`src/rtl/risc16_pkg.sv`:
```
// risc16_pkg: shared fetch-path widths, state encoding and buffer entry type.
package risc16_pkg;

    localparam int PC_W    = 16;
    localparam int INSTR_W = 16;

    typedef enum logic [1:0] {
        S_IDLE,
        S_FETCH,
        S_HALT
    } fetch_state_t;

    typedef struct packed {
        logic [PC_W-1:0]    pc;
        logic [INSTR_W-1:0] instr;
    } fetch_entry_t;

endpackage

```
`src/rtl/risc16_fetch_fifo.sv`:
```
// risc16_fetch_fifo: 2-entry buffer of fetched {pc, instr} pairs.
// Flush empties it; push into a full buffer is accepted only alongside a pop.
module risc16_fetch_fifo
    import risc16_pkg::*;
(
    input  logic         clk,
    input  logic         rst,
    input  logic         i_push,
    input  logic         i_pop,
    input  logic         i_flush,
    input  fetch_entry_t i_data,
    output fetch_entry_t o_head,
    output logic [1:0]   o_count
);

    fetch_entry_t r_mem [2];
    logic         r_rd_ptr;
    logic         r_wr_ptr;
    logic [1:0]   r_count;
    logic         w_push;
    logic         w_pop;

    assign w_pop  = i_pop && (r_count != 2'd0);
    assign w_push = i_push && ((r_count != 2'd2) || w_pop);

    always_ff @(posedge clk or posedge rst) begin
        if (rst) begin
            r_mem[0] <= '0;
            r_mem[1] <= '0;
            r_rd_ptr <= 1'b0;
            r_wr_ptr <= 1'b0;
            r_count  <= 2'd0;
        end else if (i_flush) begin
            r_rd_ptr <= 1'b0;
            r_wr_ptr <= 1'b0;
            r_count  <= 2'd0;
        end else begin
            if (w_push) begin
                r_mem[r_wr_ptr] <= i_data;
                r_wr_ptr        <= ~r_wr_ptr;
            end
            if (w_pop) begin
                r_rd_ptr <= ~r_rd_ptr;
            end
            case ({w_push, w_pop})
                2'b10:   r_count <= r_count + 2'd1;
                2'b01:   r_count <= r_count - 2'd1;
                default: r_count <= r_count;
            endcase
        end
    end

    assign o_head  = r_mem[r_rd_ptr];
    assign o_count = r_count;

endmodule

```
`src/rtl/risc16_fetch_ctrl.sv`:
```
// risc16_fetch_ctrl: PC owner and fetch sequencer feeding decode.
// Define IFETCH_BOUND_EN to stop fetching past PC_LIMIT.
module risc16_fetch_ctrl
    import risc16_pkg::*;
#(
    parameter logic [PC_W-1:0] RESET_PC = 16'h0000,
    parameter logic [PC_W-1:0] PC_LIMIT = 16'h001C
) (
    input  logic               clk,
    input  logic               rst,
    input  logic               run,
    input  logic               halt_req,
    input  logic               redirect_valid,
    input  logic [PC_W-1:0]    redirect_pc,
    output logic [PC_W-1:0]    imem_addr,
    input  logic [INSTR_W-1:0] imem_rdata,
    output logic               inst_valid,
    input  logic               inst_ready,
    output logic [INSTR_W-1:0] inst_data,
    output logic [PC_W-1:0]    inst_pc,
    output logic               halted,
    output logic [15:0]        fetch_count
);

`ifdef IFETCH_BOUND_EN
    localparam bit BOUND_EN = 1'b1;
`else
    localparam bit BOUND_EN = 1'b0;
`endif

    fetch_state_t    r_state;
    logic [PC_W-1:0] r_fetch_pc;
    logic [15:0]     r_fetch_count;

    fetch_entry_t    w_head;
    fetch_entry_t    w_entry;
    logic [1:0]      w_count;
    logic            w_pop;
    logic            w_push;
    logic            w_slot;
    logic            w_oob;
    logic [PC_W-1:0] w_redir_pc;

    assign w_oob      = BOUND_EN && (r_fetch_pc > PC_LIMIT);
    assign w_pop      = inst_valid && inst_ready;
    assign w_slot     = (w_count != 2'd2) || w_pop;
    assign w_redir_pc = redirect_pc & ~PC_W'(1);
    assign w_push     = (r_state == S_FETCH) && !redirect_valid
                        && !halt_req && !w_oob && w_slot;
    assign w_entry    = '{pc: r_fetch_pc, instr: imem_rdata};

    risc16_fetch_fifo u_fifo (
        .clk     (clk),
        .rst     (rst),
        .i_push  (w_push),
        .i_pop   (w_pop),
        .i_flush (redirect_valid),
        .i_data  (w_entry),
        .o_head  (w_head),
        .o_count (w_count)
    );

    // Redirect keeps the current state; only halt_req can override it.
    always_ff @(posedge clk or posedge rst) begin
        if (rst) begin
            r_state       <= S_IDLE;
            r_fetch_pc    <= RESET_PC;
            r_fetch_count <= 16'd0;
        end else begin
            if (w_pop) begin
                r_fetch_count <= r_fetch_count + 16'd1;
            end
            if (redirect_valid) begin
                r_fetch_pc <= w_redir_pc;
            end else if (w_push) begin
                r_fetch_pc <= r_fetch_pc + PC_W'(2);
            end
            if (halt_req) begin
                r_state <= S_HALT;
            end else if (!redirect_valid) begin
                case (r_state)
                    S_IDLE:  if (run) r_state <= S_FETCH;
                    S_FETCH: if (w_oob) r_state <= S_HALT;
                    S_HALT:  if (run) r_state <= S_FETCH;
                    default: r_state <= S_IDLE;
                endcase
            end
        end
    end

    assign imem_addr   = r_fetch_pc;
    assign inst_valid  = (w_count != 2'd0);
    assign inst_data   = w_head.instr;
    assign inst_pc     = w_head.pc;
    assign halted      = (r_state == S_HALT) && (w_count == 2'd0);
    assign fetch_count = r_fetch_count;

endmodule

```
`config.mk`:
```
export PLATFORM = ihp-sg13g2
export DESIGN_NAME = risc16_fetch_ctrl
export DESIGN_NICKNAME = d
export VERILOG_FILES = /design/src/rtl/risc16_pkg.sv /design/src/rtl/risc16_fetch_fifo.sv /design/src/rtl/risc16_fetch_ctrl.sv
export SDC_FILE = /design/constraint.sdc
export NUM_CORES = 1
export LEC_CHECK = 0
export BUFFER_PORTS_ARGS = -buffer_cell sg13g2_buf_2
export CAP_MARGIN = 20
export CORE_MARGIN = 20
export CORE_UTILIZATION = 43
export CTS_CLUSTER_DIAMETER = 80
export DETAILED_ROUTE_END_ITERATION = 6
export PLACE_DENSITY = 0.64
export SKIP_LAST_GASP = 1
export SLEW_MARGIN = 5
export SYNTH_ARGS = -nofsm -noshare
export SYNTH_HDL_FRONTEND = slang
export SYNTH_SLANG_ARGS = --single-unit
export TNS_END_PERCENT = 30
```
`constraint.sdc`:
```
create_clock -name clk -period 2.65 [get_ports clk]
set_clock_uncertainty 0.15 [all_clocks]
set_input_delay 0.265 -clock clk [delete_from_list [all_inputs] [get_ports clk]]
set_output_delay 0.265 -clock clk [all_outputs]
set_load 0.02 [all_outputs]
```
After elaboration in Yosys (flattened, before gate mapping)
Index checks and enable logic that the tools add are counted.
- latch bits: 0
- memories: 0
- register bits: 102
- memory bits (writable): 0
- input bits: 38
- memory bits (read-only): 0
- divide/modulo/power cells: 0
- $mul: 0
- eq/ne operators: 8
- reductions and logical operators: 22
- order comparisons: 3
- muxes and demuxes: 18
- add/sub/neg operators: 4
- shift-type cells: 0
- bitwise gates (word level): 5
- operator list (kind ; count):
    $mux W32 ; 4
    $bwmux W64 ; 1
    $demux W32 S1 ; 1
    $mux W16 ; 2
    $add A16 B1 Y16 const B ; 1
    $add A16 B2 Y16 const B ; 1
    $logic_and A1 B1 Y1 ; 8
    $mux W2 ; 4
    $pmux W2 S2 ; 2
    $reduce_bool A2 Y1 ; 4
    $ne A2 B2 Y1 const B ; 3
    $eq A2 B1 Y1 const B ; 2
    $eq A2 B2 Y1 const B ; 2
    $ge A2 B2 Y1 const B ; 2
    $logic_not A2 Y1 ; 2
    $mux W1 ; 4
    $not A1 Y2 ; 2
    $ne A3 B1 Y1 const B ; 1
    $not A1 Y1 ; 3
    $reduce_and A3 Y1 ; 1
    $reduce_bool A3 Y1 ; 1
    $add A2 B1 Y2 const B ; 1
    $logic_not A1 Y1 ; 2
    $logic_or A1 B1 Y1 ; 2
    other kinds (4) ; 4

Depth between registers and ports, before layout
Gate-level depths: netlist of run 1.
- word-level depth: 8
- mapped depth: 7

Hierarchy
Synthesis of run 1 repeated with hierarchy kept, for this count alone.
- cell total of the unflattened synthesis: 372
- area total of the unflattened synthesis: 8513.2 sq um
- modules (own cells, without submodules) (module ; instances ; cells an instance ; area each (sq um)):
    risc16_fetch_fifo ; 1 ; 197 ; 5466.8
    risc16_fetch_ctrl ; 1 ; 175 ; 3046.4

Least setup slack after synthesis of run 1
No wires, ideal clock.
- path type: reg2reg
- from: reg r_fetch_count[2] (netlist: fetch_count[2])
- to: reg r_fetch_count[15] (netlist: fetch_count[15])
- cell stages (with the launch flop): 6
- period minus slack after synthesis: 1.434 ns
- path buffers: 0
- path slack: 1.216 ns
- library setup time: 0.124 ns
- data required time: 2.376 ns
- arrival: 1.160 ns
- cells stage by stage: dfrbpq_1 > nand4_1 > nor4_2 > and4_2 > nand4_1 > xnor2_1
- cells in the longest elaborated chain, start to end: 1
- RTL lines (what ; line ; RTL):
    start: declaration ; risc16_fetch_ctrl.sv:33 ; logic [15:0] r_fetch_count;
    start signal: assignment ; risc16_fetch_ctrl.sv:71 ; r_fetch_count <= r_fetch_count + 16'd1;
    $add A16 B1 Y16 ; risc16_fetch_ctrl.sv:71 ;
Every way passes these cells.
A chain may end at the register's enable or synchronous reset.

Worst setup path in the final report of run 1
- from: in halt_req
- to: reg u_fifo.r_mem[0] (netlist name)
- cells in the longest elaborated chain, start to end: 5
- RTL lines (what ; line ; RTL):
    start: declaration ; risc16_fetch_ctrl.sv:12 ; input logic halt_req,
    $logic_not A1 Y1 ; risc16_fetch_ctrl.sv:49 ; && !halt_req && !w_oob && w_slot;
    $logic_and A1 B1 Y1 (2 in series) ; risc16_fetch_ctrl.sv:49 ;
    $logic_and A1 B1 Y1 ; risc16_fetch_fifo.sv:24 ; assign w_push = i_push && ((r_count != 2'd2) || w_pop);
    $reduce_and A2 Y1 (no line) ; - ;
    end signal: indexed assignment ; risc16_fetch_fifo.sv:39 ; r_mem[r_wr_ptr] <= i_data;
    end: declaration ; risc16_fetch_fifo.sv:16 ; fetch_entry_t r_mem [2];
Every way passes these cells.

==> results by group, run 1 <==
Outcome
  • Outcome: finished, violations left
  • Violations in the final reports: fanout limit

Detailed routing
  • DR WL/cell: 28.6 um
  • Total iterations of the first detailed-routing run: 4
  • Count of vias placed by the detailed router: 3086
  • Total routed wirelength: approximately 15000 um
  • Ratio of routed vias to standard cells: about 5.7
  • First-iteration detailed-routing DRC count: 136
  • Antenna viol nets, final: 0
  • DR DRC count: 0

Final layout
  • Finished Cell Area: 10200 sq um
  • Layout Utilization: a little under three fifths
  • Fraction of final layout cells sized beyond drive strength 1: a little under a quarter
  • Count of filler cells inserted in the layout: between 900 and 1000
  • Ant. Diodes: 0
  • Total number of nets in the final design: 565
  • Area grow syn2layout: 23.7%

Worst hold path
  • Worst Min Path Start: run
  • Hold Crit Endpoint: r_state[0]
  • Hold path cells: 3
  • Worst Hold Class: in2reg

STA
  • Setup-violating endpoint count in the final report: 0
  • Relative slew slack: 84.1%
  • Setup repair after global routing missed its margin: no
  • Worst Hold Margin: approximately 0.012 ns
  • Clock period minus worst slack: around 2.1 ns
  • Maximum achievable frequency: around 0.47 GHz
  • Final slew viol count: 0
  • Max-fanout violation count: 1
  • Hold violation count in the final report: 0
  • Summed negative setup slack over all endpoints: 0 ns
  • Period utilisation layout: between 80% and 90%
  • Slew at the pin closest to its max-slew limit: approximately 0.40 ns

Yosys
  • Synth Cell Area: 8260 sq um
  • Synth area leaders: sg13g2_dfrbpq_1 59%, sg13g2_mux2_1 21%, sg13g2_xnor2_1 5.3%, sg13g2_nand2_1 2.1%, sg13g2_o21ai_1 1.9%
  • Synth unique cells: 25
  • Count of synthesis-stage warnings from yosys: 1
  • Flip-flop and latch count after synthesis: between 90 and 100
  • Largest area contributor in the synthesized netlist: sg13g2_dfrbpq_1
  • Gate count of the mapped netlist: between 300 and 400
  • Average footprint of a synthesized cell: between 20 and 25 sq um
  • Sequential-to-total area share from yosys stat: approximately three fifths
  • Area share of the leading cell type in the synthesized netlist: slightly below 60%
  • Most used flip-flop cell after synthesis: sg13g2_dfrbpq_1

Clock tree
  • # Post-CTS Setup Buffers: 0
  • Num CTS Buffers: 17
  • Clock slew at the register clock pins of the worst setup and hold paths: about 0.040 ns
  • CTS tree: done
  • Clk sink count: 99
  • CTS hold repair buffers: 32
  • Buffer cell driving the clock tree root: sg13g2_buf_4
  • Clock latency on the worst-skew pair: ~0.33 ns
  • Number of instances resized during post-cts repair: 0
  • Number of H-tree levels: 4
  • Clock buffer depth: 2

Critical path
  • Worst path buffer plus inverter count: 4
  • FF-to-FF End: u_fifo.r_mem[0]
  • Origin of the critical flop-to-flop path: r_state[1]
  • CP max stage delay: about 0.38 ns
  • Biggest fanout along the worst timing path: 8
  • Launching element type of the critical path: primary input
  • Cell type of the slowest stage on the worst timing path: sg13g2_dlygate4sd3_1
  • Reg2reg setup slack: roughly 0.70 ns
  • Cell-by-cell trace of the critical path: dlygate4sd3_1, buf_2, nor2_1, nand2_1, buf_1, nor2_1, and3_1, buf_1, mux2_1
  • Worst EP required: approximately 2.7 ns
  • Cell family with the largest share of critical-path delay: buffers and inverters
  • CP Capture Type: flop
  • WP data arrival: roughly 2.2 ns
  • R2r worst-path depth: 7
  • CP Class: in2reg

Power
  • Cell leakage power: around 570 nW
  • Sum of internal, switching and leakage power: between 3 and 4 mW
  • Power per unit of standard cell area: roughly 350 nW/um^2
  • Worst IR Drop VDD: 4140 uV

Die
  • Vertical extent of the die: 179 um
  • CORE AREA: 18300 sq um
  • Io pins: between 100 and 150
  • Chip Width: 179 um
  • Row count: 35
  • Total die area: 31900 sq um
  • Inserted tap cell count: 0
  • Initial Utilization: 45.2%

GRT
  • Via count of the first global-routing pass: 3461
  • Initial antenna violation count: 0
  • Final global-route overflow total: 0
  • Pin count of the biggest net entering global routing: 17
  • Wire length of the first global-routing pass: about 23000 um
  • Overall routing resource usage: 6.52%

Placed design
  • DP Wirelength: roughly 12000 um
  • Count of input and output buffers: 100
  • GP Congestion: a little over 0.5
  • Cell area reported after detailed placement: between 9000 and 10000 sq um

Run
  • Maximum capacitance violations: 0
-- cells by family (layout without fill, tap and decap cells) --
logic type,Yosys count,in the layout,share of synthesized area (%)
AO/OA/AOI/OAI,19,19,2.09
XOR/XNOR,35,35,6.15
buffers and inverters,32,210,3.29
flip-flops,99,99,58.7
multiplexers,94,94,20.6
other,1,2,0.0878
AND/OR/NAND/NOR,79,79,9.07
-- layout make-up --
cell class                      instances  area (sq um)  share of cell area [%]
Tie cell                                2          14.5                   0.142
Clock inverter                         13          70.8                   0.692
Multi-Input combinational cell        227          3140                    30.7
Sequential cell                        99          4850                    47.4
Timing Repair Buffer                  170          1710                    16.7
Inverter                               10          54.4                   0.532
Clock buffer                           17           392                    3.83
-- through the flow --
step,worst slack [ns],instances
after floorplan,0.322,360
after global placement,0.622,476
after detailed placement,0.576,476
after global routing,0.388,538
after CTS,0.521,538
final,0.524,538
-- worst register-to-register path, stage delays in order (launching register included) --
cell             delay [ns]
sg13g2_dfrbpq_1        0.20
sg13g2_nor2_1          0.09
sg13g2_nand2_1         0.16
sg13g2_buf_1           0.19
sg13g2_nor2_1          0.22
sg13g2_and3_1          0.32
sg13g2_buf_1           0.28
sg13g2_mux2_1          0.22
-- placed cells by master (no fill, tap or decap) --
master                synthesis  final
sg13g2_or2_1                  2      2
sg13g2_dfrbpq_1              99     99
sg13g2_tielo                  1      2
sg13g2_buf_8                  3     16
sg13g2_a21oi_1                2      2
sg13g2_nand3_1                8      8
sg13g2_and3_1                 3      3
sg13g2_nor4_1                12     12
sg13g2_buf_2                  1    102
sg13g2_nor3_1                 6      6
sg13g2_xor2_1                 5      5
sg13g2_xnor2_1               30     30
sg13g2_inv_1                 10     23
sg13g2_o21ai_1               17     17
sg13g2_nor4_2                 2      2
sg13g2_buf_4                  1      1
sg13g2_dlygate4sd3_1          0     32
sg13g2_nand4_1                8      8
sg13g2_nand2_1               24     24
sg13g2_nor3_2                 1      1
sg13g2_nor2_1                 9      9
sg13g2_nand2b_1               2      2
sg13g2_buf_1                 17     36
sg13g2_and4_1                 1      1
sg13g2_and4_2                 1      1
sg13g2_mux2_1                94     94
-- cell usage after synthesis (2+ instances only) --
cell type and instances:
sg13g2_a21oi_1 2, sg13g2_inv_1 10, sg13g2_mux2_1 94, sg13g2_nor3_1 6, sg13g2_o21ai_1 17, sg13g2_xor2_1 5
sg13g2_dfrbpq_1 99, sg13g2_xnor2_1 30, sg13g2_nand4_1 8, sg13g2_nor2_1 9, sg13g2_and3_1 3, sg13g2_buf_1 17
sg13g2_buf_8 3, sg13g2_nor4_2 2, sg13g2_nand2b_1 2, sg13g2_nor4_1 12, sg13g2_or2_1 2, sg13g2_nand3_1 8
sg13g2_nand2_1 24
-- where the power goes --
part	internal, mW	switching (mW)	total, mW
logic	0.223	0.206	0.429
registers	2.19	0.0705	2.26
clock network	0.470	0.376	0.846
-- how the worst max path moves through the flow --
stage / from / endpoint / cells past startpoint / slack (ns)
floorplan: rst / fetch_count[0] / 1 / 0.32
global placement: halt_req / u_fifo.r_mem[2] / 8 / 0.62
detailed placement: halt_req / u_fifo.r_mem[30] / 8 / 0.58
CTS: halt_req / u_fifo.r_mem[30] / 9 / 0.52
global route: halt_req / u_fifo.r_mem[4] / 9 / 0.39
finish: halt_req / u_fifo.r_mem[0] / 9 / 0.52
-- routing by layer --
layer / part of all wire [%] / up-vias / wire length, um / track usage [%]
Metal1: - / 1682 / - / -
Metal2: 55 / 1396 / 8520 / 16.3
Metal3: 44 / 8 / 6840 / 10.5
Metal4: 0.22 / 0 / 34 / 0
Metal5: 0 / - / 0 / 0
-- registers in the layout, summed over array words and instances (netlist names) --
name	count
u_fifo.r_mem	62
fetch_count	16
imem_addr	15
r_state	2
u_fifo.o_count	2
u_fifo.r_rd_ptr	1
u_fifo.r_wr_ptr	1
Note: power is estimated with default switching activity, not from simulation.
==> run 2, diff against run 1 <==
--- a/config.mk
+++ b/config.mk
@@ -5,13 +5,14 @@
 export SDC_FILE = /design/constraint.sdc
 export NUM_CORES = 1
 export LEC_CHECK = 0
+export ABC_AREA = 1
 export BUFFER_PORTS_ARGS = -buffer_cell sg13g2_buf_2
 export CAP_MARGIN = 20
 export CORE_MARGIN = 20
 export CORE_UTILIZATION = 43
 export CTS_CLUSTER_DIAMETER = 80
 export DETAILED_ROUTE_END_ITERATION = 6
-export PLACE_DENSITY = 0.64
+export PLACE_DENSITY = 0.67
 export SKIP_LAST_GASP = 1
 export SLEW_MARGIN = 5
 export SYNTH_ARGS = -nofsm -noshare
==> constraint.sdc (replaced) <==
create_clock -name clk -period 1.95 [get_ports clk]
set_clock_uncertainty 0.15 [all_clocks]
set_input_delay 0.195 -clock clk [delete_from_list [all_inputs] [get_ports clk]]
set_output_delay 0.195 -clock clk [all_outputs]
set_load 0.02 [all_outputs]
==> run 2 against run 1 <==
The flow still finishes with violations (fanout limit). Non-clock buffer count is 18 higher. Setup slack lost 0.34 ns. Sequential power rose by 44%. Combinational power is 130% higher. Via count increased by 16%.
==> results by group, run 2 <==
Outcome
  • Outcome: finished, violations left
  • Violations in the final reports: fanout limit

Clock tree
  • CTS tree: done
  • Num CTS Buffers: 17 (unchanged)
  • Number of H-tree levels: 4 (unchanged)
  • Buffer cell driving the clock tree root: sg13g2_buf_4
  • Clock latency on the worst-skew pair: 0.33 ns (about the same)
  • # Post-CTS Setup Buffers: 0 (unchanged)
  • Clock slew at the register clock pins of the worst setup and hold paths: 0.04 ns (about the same)
  • Clk sink count: 99 (unchanged)
  • Clock buffer depth: 2 (unchanged)

Detailed routing
  • First-iteration detailed-routing DRC count: 97 (-29%)
  • DR WL/cell: 24.0 um (-16%)
  • Top layer in use: Metal4
  • Total iterations of the first detailed-routing run: 4 (unchanged)
  • Count of vias placed by the detailed router: 3578 (+16%)
  • Length of routed wiring on Metal2: 8650 um (+1.4%)
  • Antenna viol nets, final: 0 (unchanged)
  • DR DRC count: 0 (unchanged)
  • Total routed wirelength: 15700 um (+2.1%)
  • Ratio of routed vias to standard cells: 5.47 (-4.6%)
  • Metal4 wire len: 90 um (+160%)
  • Metal3 wire length: 6990 um (+2.1%)

Final layout
  • Area of the multi-input gates: 2860 sq um (-8.7%)
  • Ant. Diodes: 0 (unchanged)
  • Largest reg by FF count: u_fifo.r_mem
  • Area grow syn2layout: 26.3%
  • Count of filler cells inserted in the layout: 986 (+2.1%)
  • Most frequent standard cell in the layout excluding fill and tap cells: sg13g2_buf_2
  • Most used cells in the layout excluding fill and tap cells: 103 x sg13g2_buf_2, 99 x sg13g2_dfrbpq_1, 87 x sg13g2_nand2_1
  • Fraction of final layout cells sized beyond drive strength 1: 20.3% (-2.5 points)
  • Total number of nets in the final design: 681 (+21%)
  • Number of flip-flops in the largest register: 62 (unchanged)
  • Sequential cell area: 4850 sq um (unchanged)

Die
  • Chip Width: 178 um (-0.32%)
  • Initial Utilization: 45.0% (-0.21 points)
  • Vertical extent of the die: 178 um (-0.32%)
  • Io pins: 104 (unchanged)
  • Inserted tap cell count: 0 (unchanged)
  • Total die area: 31700 sq um (-0.63%)
  • Row count: 35 (unchanged)
  • CORE AREA: 18200 sq um (-0.35%)

Critical path
  • CP Class: reg2reg
  • CP Capture Type: flop
  • Worst path buffer plus inverter count: 0 (-4)
  • Cell type of the slowest stage on the worst timing path: sg13g2_dfrbpq_1
  • Worst EP required: 2.01 ns (-0.71 ns)
  • WP data arrival: 1.83 ns (-0.36 ns)
  • Launching element type of the critical path: flop
  • Cell-by-cell trace of the critical path: nand2_2, nor3_2, nand4_1, nor3_2, nand3_1, nor3_2, nand3_1, nand2_1, nand2_1, nand2_1
  • Biggest fanout along the worst timing path: 6 (-2)
  • CP max stage delay: 0.26 ns (-0.12 ns)
  • Cell family with the largest share of critical-path delay: simple AND/OR/NAND/NOR gates

Yosys
  • Average footprint of a synthesized cell: 17.9 sq um (-22%)
  • Largest area contributor in the synthesized netlist: sg13g2_dfrbpq_1
  • Most used flip-flop cell after synthesis: sg13g2_dfrbpq_1
  • Synth Cell Area: 8200 sq um (-0.81%)
  • Synth unique cells: 26 (+4.0%)
  • Gate count of the mapped netlist: 459 (+28%)
  • Post-synth top cells: 99 x sg13g2_dfrbpq_1, 87 x sg13g2_nand2_1, 79 x sg13g2_o21ai_1
  • Sequential-to-total area share from yosys stat: 59.2% (+0.48 points)
  • Synth area leaders: sg13g2_dfrbpq_1 59%, sg13g2_o21ai_1 8.7%, sg13g2_nand2_1 7.7%, sg13g2_mux2_1 6.9%, sg13g2_inv_1 3.3%
  • Area share of the leading cell type in the synthesized netlist: 59.2% (+0.48 points)
  • Most frequently used cell type in the post-synthesis netlist: sg13g2_dfrbpq_1
  • Count of synthesis-stage warnings from yosys: 1 (unchanged)
  • Flip-flop and latch count after synthesis: 99 (unchanged)

GRT
  • Initial antenna violation count: 0 (unchanged)
  • Via count of the first global-routing pass: 3891 (+12%)
  • Wire length of the first global-routing pass: 24400 um (+4.2%)
  • Pin count of the biggest net entering global routing: 17 (unchanged)
  • Overall routing resource usage: 6.69% (+0.17 points)
  • Final global-route overflow total: 0 (unchanged)

STA
  • Max-fanout violation count: 1 (unchanged)
  • Setup WS post-layout: 0.183 ns (-0.341 ns)
  • Maximum achievable frequency: about 0.57 GHz
  • Hold violation count in the final report: 0 (unchanged)
  • Summed negative setup slack over all endpoints: 0 ns (unchanged)
  • Slew at the pin closest to its max-slew limit: 0.255 ns (-0.145 ns)
  • Period utilisation layout: 90.6%
  • Final slew viol count: 0 (unchanged)
  • Worst Hold Margin: 0.0597 ns (+0.0481 ns)
  • Relative slew slack: 89.8% (+5.8 points)
  • Clock period minus worst slack: 1.77 ns
  • Setup-violating endpoint count in the final report: 0 (unchanged)
  • Setup repair after global routing missed its margin: no

Placed design
  • Worst slack at placement: 0.196 ns (-0.380 ns)
  • DP Wirelength: 12000 um (+4.3%)
  • GP Congestion: 0.536 (+5.2%)
  • Count of input and output buffers: 100 (unchanged)

Power
  • Power per unit of standard cell area: 521 nW/um^2 (+51%)
  • Worst IR Drop VDD: 4670 uV (+13%)
  • Cell leakage power: 556 nW (-2.5%)

Worst hold path
  • Worst Hold Class: in2reg

Run
  • Maximum capacitance violations: 0 (unchanged)
run 2: cell count changes in the layout (fill, tap and decap cells not counted), moves of 4 or more:
cell and delta:
sg13g2_a21oi_1 +7, sg13g2_a22oi_1 +13, sg13g2_buf_1 +13, sg13g2_inv_1 +38, sg13g2_inv_2 +4, sg13g2_mux2_1 -63, sg13g2_nand2_1 +63, sg13g2_nand3_1 +5
sg13g2_nand4_1 -6, sg13g2_nor4_1 -12, sg13g2_o21ai_1 +62, sg13g2_xnor2_1 -14
run 2: logic make-up after synthesis:
| kind of cell | after synthesis | share of synthesized area, % |
|---|---|---|
| AO/OA/AOI/OAI | 103 | 11.8 |
| buffers and inverters | 76 | 5.84 |
| other | 1 | 0.0885 |
| XOR/XNOR | 20 | 3.54 |
| multiplexers | 31 | 6.86 |
| flip-flops | 99 | 59.2 |
| AND/OR/NAND/NOR | 129 | 12.7 |
run 2: per-stage QoR:
stage / power (mW) / area, sq um / utilization, % / cells
3_5_place_dp: 4.25 / 9320 / 51.1 / 589
2_1_floorplan: 3.87 / 8210 / - / 460
4_1_cts: 5.44 / 10400 / 56.8 / 654
6_report: 5.40 / 10400 / 56.8 / 654
3_3_place_gp: 4.23 / 9320 / 51.1 / 589
5_1_grt: 5.62 / 10400 / 56.8 / 654
run 2: path summary, 6_finish.rpt:
| kind | from | endpoint | slack, ns | depth (start not counted) |
|---|---|---|---|---|
| worst min-delay path | inst_ready | fetch_count[7] | 0.06 | 5 |
| max in group asynchronous | rst | u_fifo.r_mem[51] | 1.14 | 4 |
| worst max register to register | imem_addr[2] | imem_addr[15] | 0.18 | 10 |
| worst min register to register | fetch_count[15] | fetch_count[15] | 0.14 | 1 |
| worst max-delay path | imem_addr[2] | imem_addr[15] | 0.18 | 10 |
| min in group asynchronous | rst | imem_addr[12] | 0.12 | 3 |
run 2: cell type report:
| class | instances | share of cell area, % |
|---|---|---|
| tie | 2 | 0.140 |
| clock buffer | 17 | 3.78 |
| multi-input combinational | 283 | 27.6 |
| timing repair buffer | 188 | 18.1 |
| inverter | 52 | 2.80 |
| sequential | 99 | 46.8 |
| clock inverter | 13 | 0.683 |
run 2: worst register-to-register path, delay by kind of cell, from the launching register on:
family           cells  stage delay, ns
flip-flops           1            0.26
AND/OR/NAND/NOR     10            1.26
run 2: where the power goes:
group / switching [mW] / total (mW) / internal [mW]
clock network: 0.501 / 1.14 / 0.638
logic: 0.529 / 1.00 / 0.471
registers: 0.136 / 3.26 / 3.12
run 2: what timing repair did:
| item | 4_1_cts | 5_1_grt |
|---|---|---|
| setup endpoints to repair | 0 | 0 |
| hold buffers | 35 | 0 |
| endpoints found under the hold margin | 52 | 0 |
| resized for setup | 0 | 0 |
run 2: metal layers:
layer / GRT usage (%) / up-vias
Metal3: 10.8 / 23
Metal4: 0 / 0
Metal2: 16.6 / 1584
Metal1: - / 1971
Metal5: 0 / -
==> run 3, diff against run 2 <==
--- a/config.mk
+++ b/config.mk
@@ -8,7 +8,6 @@
 export ABC_AREA = 1
 export BUFFER_PORTS_ARGS = -buffer_cell sg13g2_buf_2
 export CAP_MARGIN = 20
-export CORE_MARGIN = 20
 export CORE_UTILIZATION = 43
 export CTS_CLUSTER_DIAMETER = 80
 export DETAILED_ROUTE_END_ITERATION = 6
==> run 3 against run 2 <==
The flow still finishes with violations (fanout limit). Sequential cell count did not move. Fmax increased by 2.0%. Core utilization fell by 1.5 points. Critical endpoint is now u_fifo.r_mem[45]. Largest power group unchanged. Highest routed layer unchanged.
==> results by group, run 3 (synthesis results as in run 2) <==
Critical path
  • Worst EP required: 1.99 ns (-0.02 ns)
  • Biggest fanout along the worst timing path: 8 (+2)
  • FF-to-FF End: imem_addr[15]
  • CP Capture Type: flop
  • Origin of the critical flop-to-flop path: imem_addr[2]
  • Launching element type of the critical path: primary input
  • CP Class: in2reg
  • Reg2reg setup slack: 0.22 ns (+0.04 ns)
  • WP data arrival: 1.77 ns (-0.06 ns)
  • R2r worst-path depth: 10 (unchanged)

Final layout
  • Ant. Diodes: 0 (unchanged)
  • Count of filler cells inserted in the layout: 1026 (+4.1%)
  • Most frequent standard cell in the layout excluding fill and tap cells: sg13g2_buf_2
  • Area grow syn2layout: 26.4% (about the same)
  • Number of flip-flops in the largest register: 62 (unchanged)
  • Total number of nets in the final design: 682 (+0.15%)
  • Area of the multi-input gates: 2860 sq um (unchanged)
  • Fraction of final layout cells sized beyond drive strength 1: 19.8% (-0.49 points)
  • Sequential cell area: 4850 sq um (unchanged)
  • Largest reg by FF count: u_fifo.r_mem
  • Most used cells in the layout excluding fill and tap cells: 101 x sg13g2_buf_2, 99 x sg13g2_dfrbpq_1, 87 x sg13g2_nand2_1
  • Layout Utilization: 55.3% (-1.5 points)

Die
  • Vertical extent of the die: 173 um (-2.8%)
  • Total die area: 30000 sq um (-5.5%)
  • Io pins: 104 (unchanged)
  • Chip Width: 173 um (-2.8%)
  • Initial Utilization: 43.7% (-1.2 points)
  • Inserted tap cell count: 0 (unchanged)
  • Row count: 36 (+2.9%)
  • CORE AREA: 18700 sq um (+2.9%)

Detailed routing
  • DR WL/cell: 23.4 um (-2.5%)
  • Antenna viol nets, final: 0 (unchanged)
  • Count of vias placed by the detailed router: 3625 (+1.3%)
  • Ratio of routed vias to standard cells: 5.53 (+1.2%)
  • Total routed wirelength: 15400 um (-2.4%)
  • First-iteration detailed-routing DRC count: 106 (+9.3%)
  • Total iterations of the first detailed-routing run: 4 (unchanged)
  • DR DRC count: 0 (unchanged)

Clock tree
  • # Post-CTS Setup Buffers: 0 (unchanged)
  • CTS hold repair buffers: 36 (+2.9%)
  • Clock slew at the register clock pins of the worst setup and hold paths: 0.04 ns (about the same)
  • Clk sink count: 99 (unchanged)
  • Number of H-tree levels: 4 (unchanged)
  • Buffer cell driving the clock tree root: sg13g2_buf_4
  • Number of instances resized during post-cts repair: 0 (unchanged)
  • CTS tree: done
  • Clock buffer depth: 2 (unchanged)
  • Clock latency on the worst-skew pair: 0.33 ns (about the same)
  • Num CTS Buffers: 17 (unchanged)

STA
  • Final slew viol count: 0 (unchanged)
  • Relative slew slack: 89.4% (-0.41 points)
  • Maximum achievable frequency: 0.578 GHz (+2.0%)
  • Setup-violating endpoint count in the final report: 0 (unchanged)
  • Slew at the pin closest to its max-slew limit: 0.265 ns (+0.0103 ns)
  • Summed negative setup slack over all endpoints: 0 ns (unchanged)
  • Setup repair after global routing missed its margin: no
  • Clock period minus worst slack: 1.73 ns (-0.0355 ns)
  • Hold violation count in the final report: 0 (unchanged)
  • Max-fanout violation count: 1 (unchanged)
  • Period utilisation layout: 88.8% (-1.8 points)

Power
  • Power per unit of standard cell area: 521 nW/um^2 (-0.11%)
  • Worst IR Drop VDD: 7650 uV (+64%)
  • Sum of internal, switching and leakage power: 5.39 mW (about the same)
  • Cell leakage power: 591 nW (+6.3%)

Run
  • Maximum capacitance violations: 0 (unchanged)

GRT
  • Pin count of the biggest net entering global routing: 17 (unchanged)
  • Initial antenna violation count: 0 (unchanged)
  • Final global-route overflow total: 0 (unchanged)
  • Via count of the first global-routing pass: 3988 (+2.5%)
  • Overall routing resource usage: 7.08% (+0.39 points)
  • Wire length of the first global-routing pass: 24800 um (+1.5%)

Worst hold path
  • Worst Min Path Start: inst_ready
  • Worst Hold Class: in2reg
  • Hold path cells: 5 (unchanged)
  • Hold Crit Endpoint: fetch_count[7]

Placed design
  • Count of input and output buffers: 100 (unchanged)
  • DP Wirelength: 11700 um (-2.6%)
  • GP Congestion: 0.524 (-2.2%)

Outcome
  • Violations in the final reports: fanout limit
  • Outcome: finished, violations left
[run 3: cell count changes in the layout (fill, tap and decap cells not counted), sizes merged]
cell         previous run  this run
dlygate4sd3            35        36
[run 3: layout make-up]
type / count / area share, %
inverter: 52 / 2.80
clock buffer: 17 / 3.78
clock inverter: 13 / 0.683
sequential: 99 / 46.8
timing repair buffer: 189 / 18.2
multi-input combinational: 283 / 27.6
tie: 2 / 0.140
[run 3: worst max-delay path by stage]
| stage | endpoint | from | cells past startpoint | slack (ns) |
|---|---|---|---|---|
| 2_1_floorplan | imem_addr[15] | imem_addr[2] | 11 | 0.29 |
| 3_3_place_gp | imem_addr[15] | imem_addr[2] | 10 | 0.28 |
| 3_5_place_dp | fetch_count[15] | u_fifo.o_count[0] | 10 | 0.24 |
| 4_1_cts | imem_addr[15] | imem_addr[2] | 10 | 0.23 |
| 5_1_grt | imem_addr[15] | imem_addr[2] | 10 | 0.05 |
| 6_report | u_fifo.r_mem[45] | halt_req | 11 | 0.22 |
[run 3: per-layer routing]
layer	GRT usage (%)	routed length, um
Metal2	17.5	8340
Metal3	11.5	6970
Metal4	0	39
Metal5	0	0
[run 3: power breakdown]
part	total [mW]	switching (mW)	internal [mW]
Combinational	0.993	0.525	0.469
Sequential	3.25	0.132	3.12
Clock	1.15	0.507	0.639
[run 3: worst max-delay path, stage by stage]
cell and delay, ns:
sg13g2_dlygate4sd3_1 0.37, sg13g2_buf_2 0.09, sg13g2_nor3_1 0.09, sg13g2_inv_1 0.05, sg13g2_a21oi_1 0.09, sg13g2_inv_1 0.05, sg13g2_nor2_1 0.17, sg13g2_nand2_1 0.18
sg13g2_buf_1 0.19, sg13g2_buf_1 0.17, sg13g2_o21ai_1 0.13
[run 3: stage by stage]
step                      setup WS, ns  instances  hold WS [ns]  cell area, sq um
after floorplan                  0.293        460         0.118              8210
after global placement           0.275        589         0.122              9310
after detailed placement         0.242        589         0.120              9310
after CTS                        0.228        655        0.0414             10400
after global routing            0.0471        655        0.0519             10400
final                            0.219        655        0.0589             10400
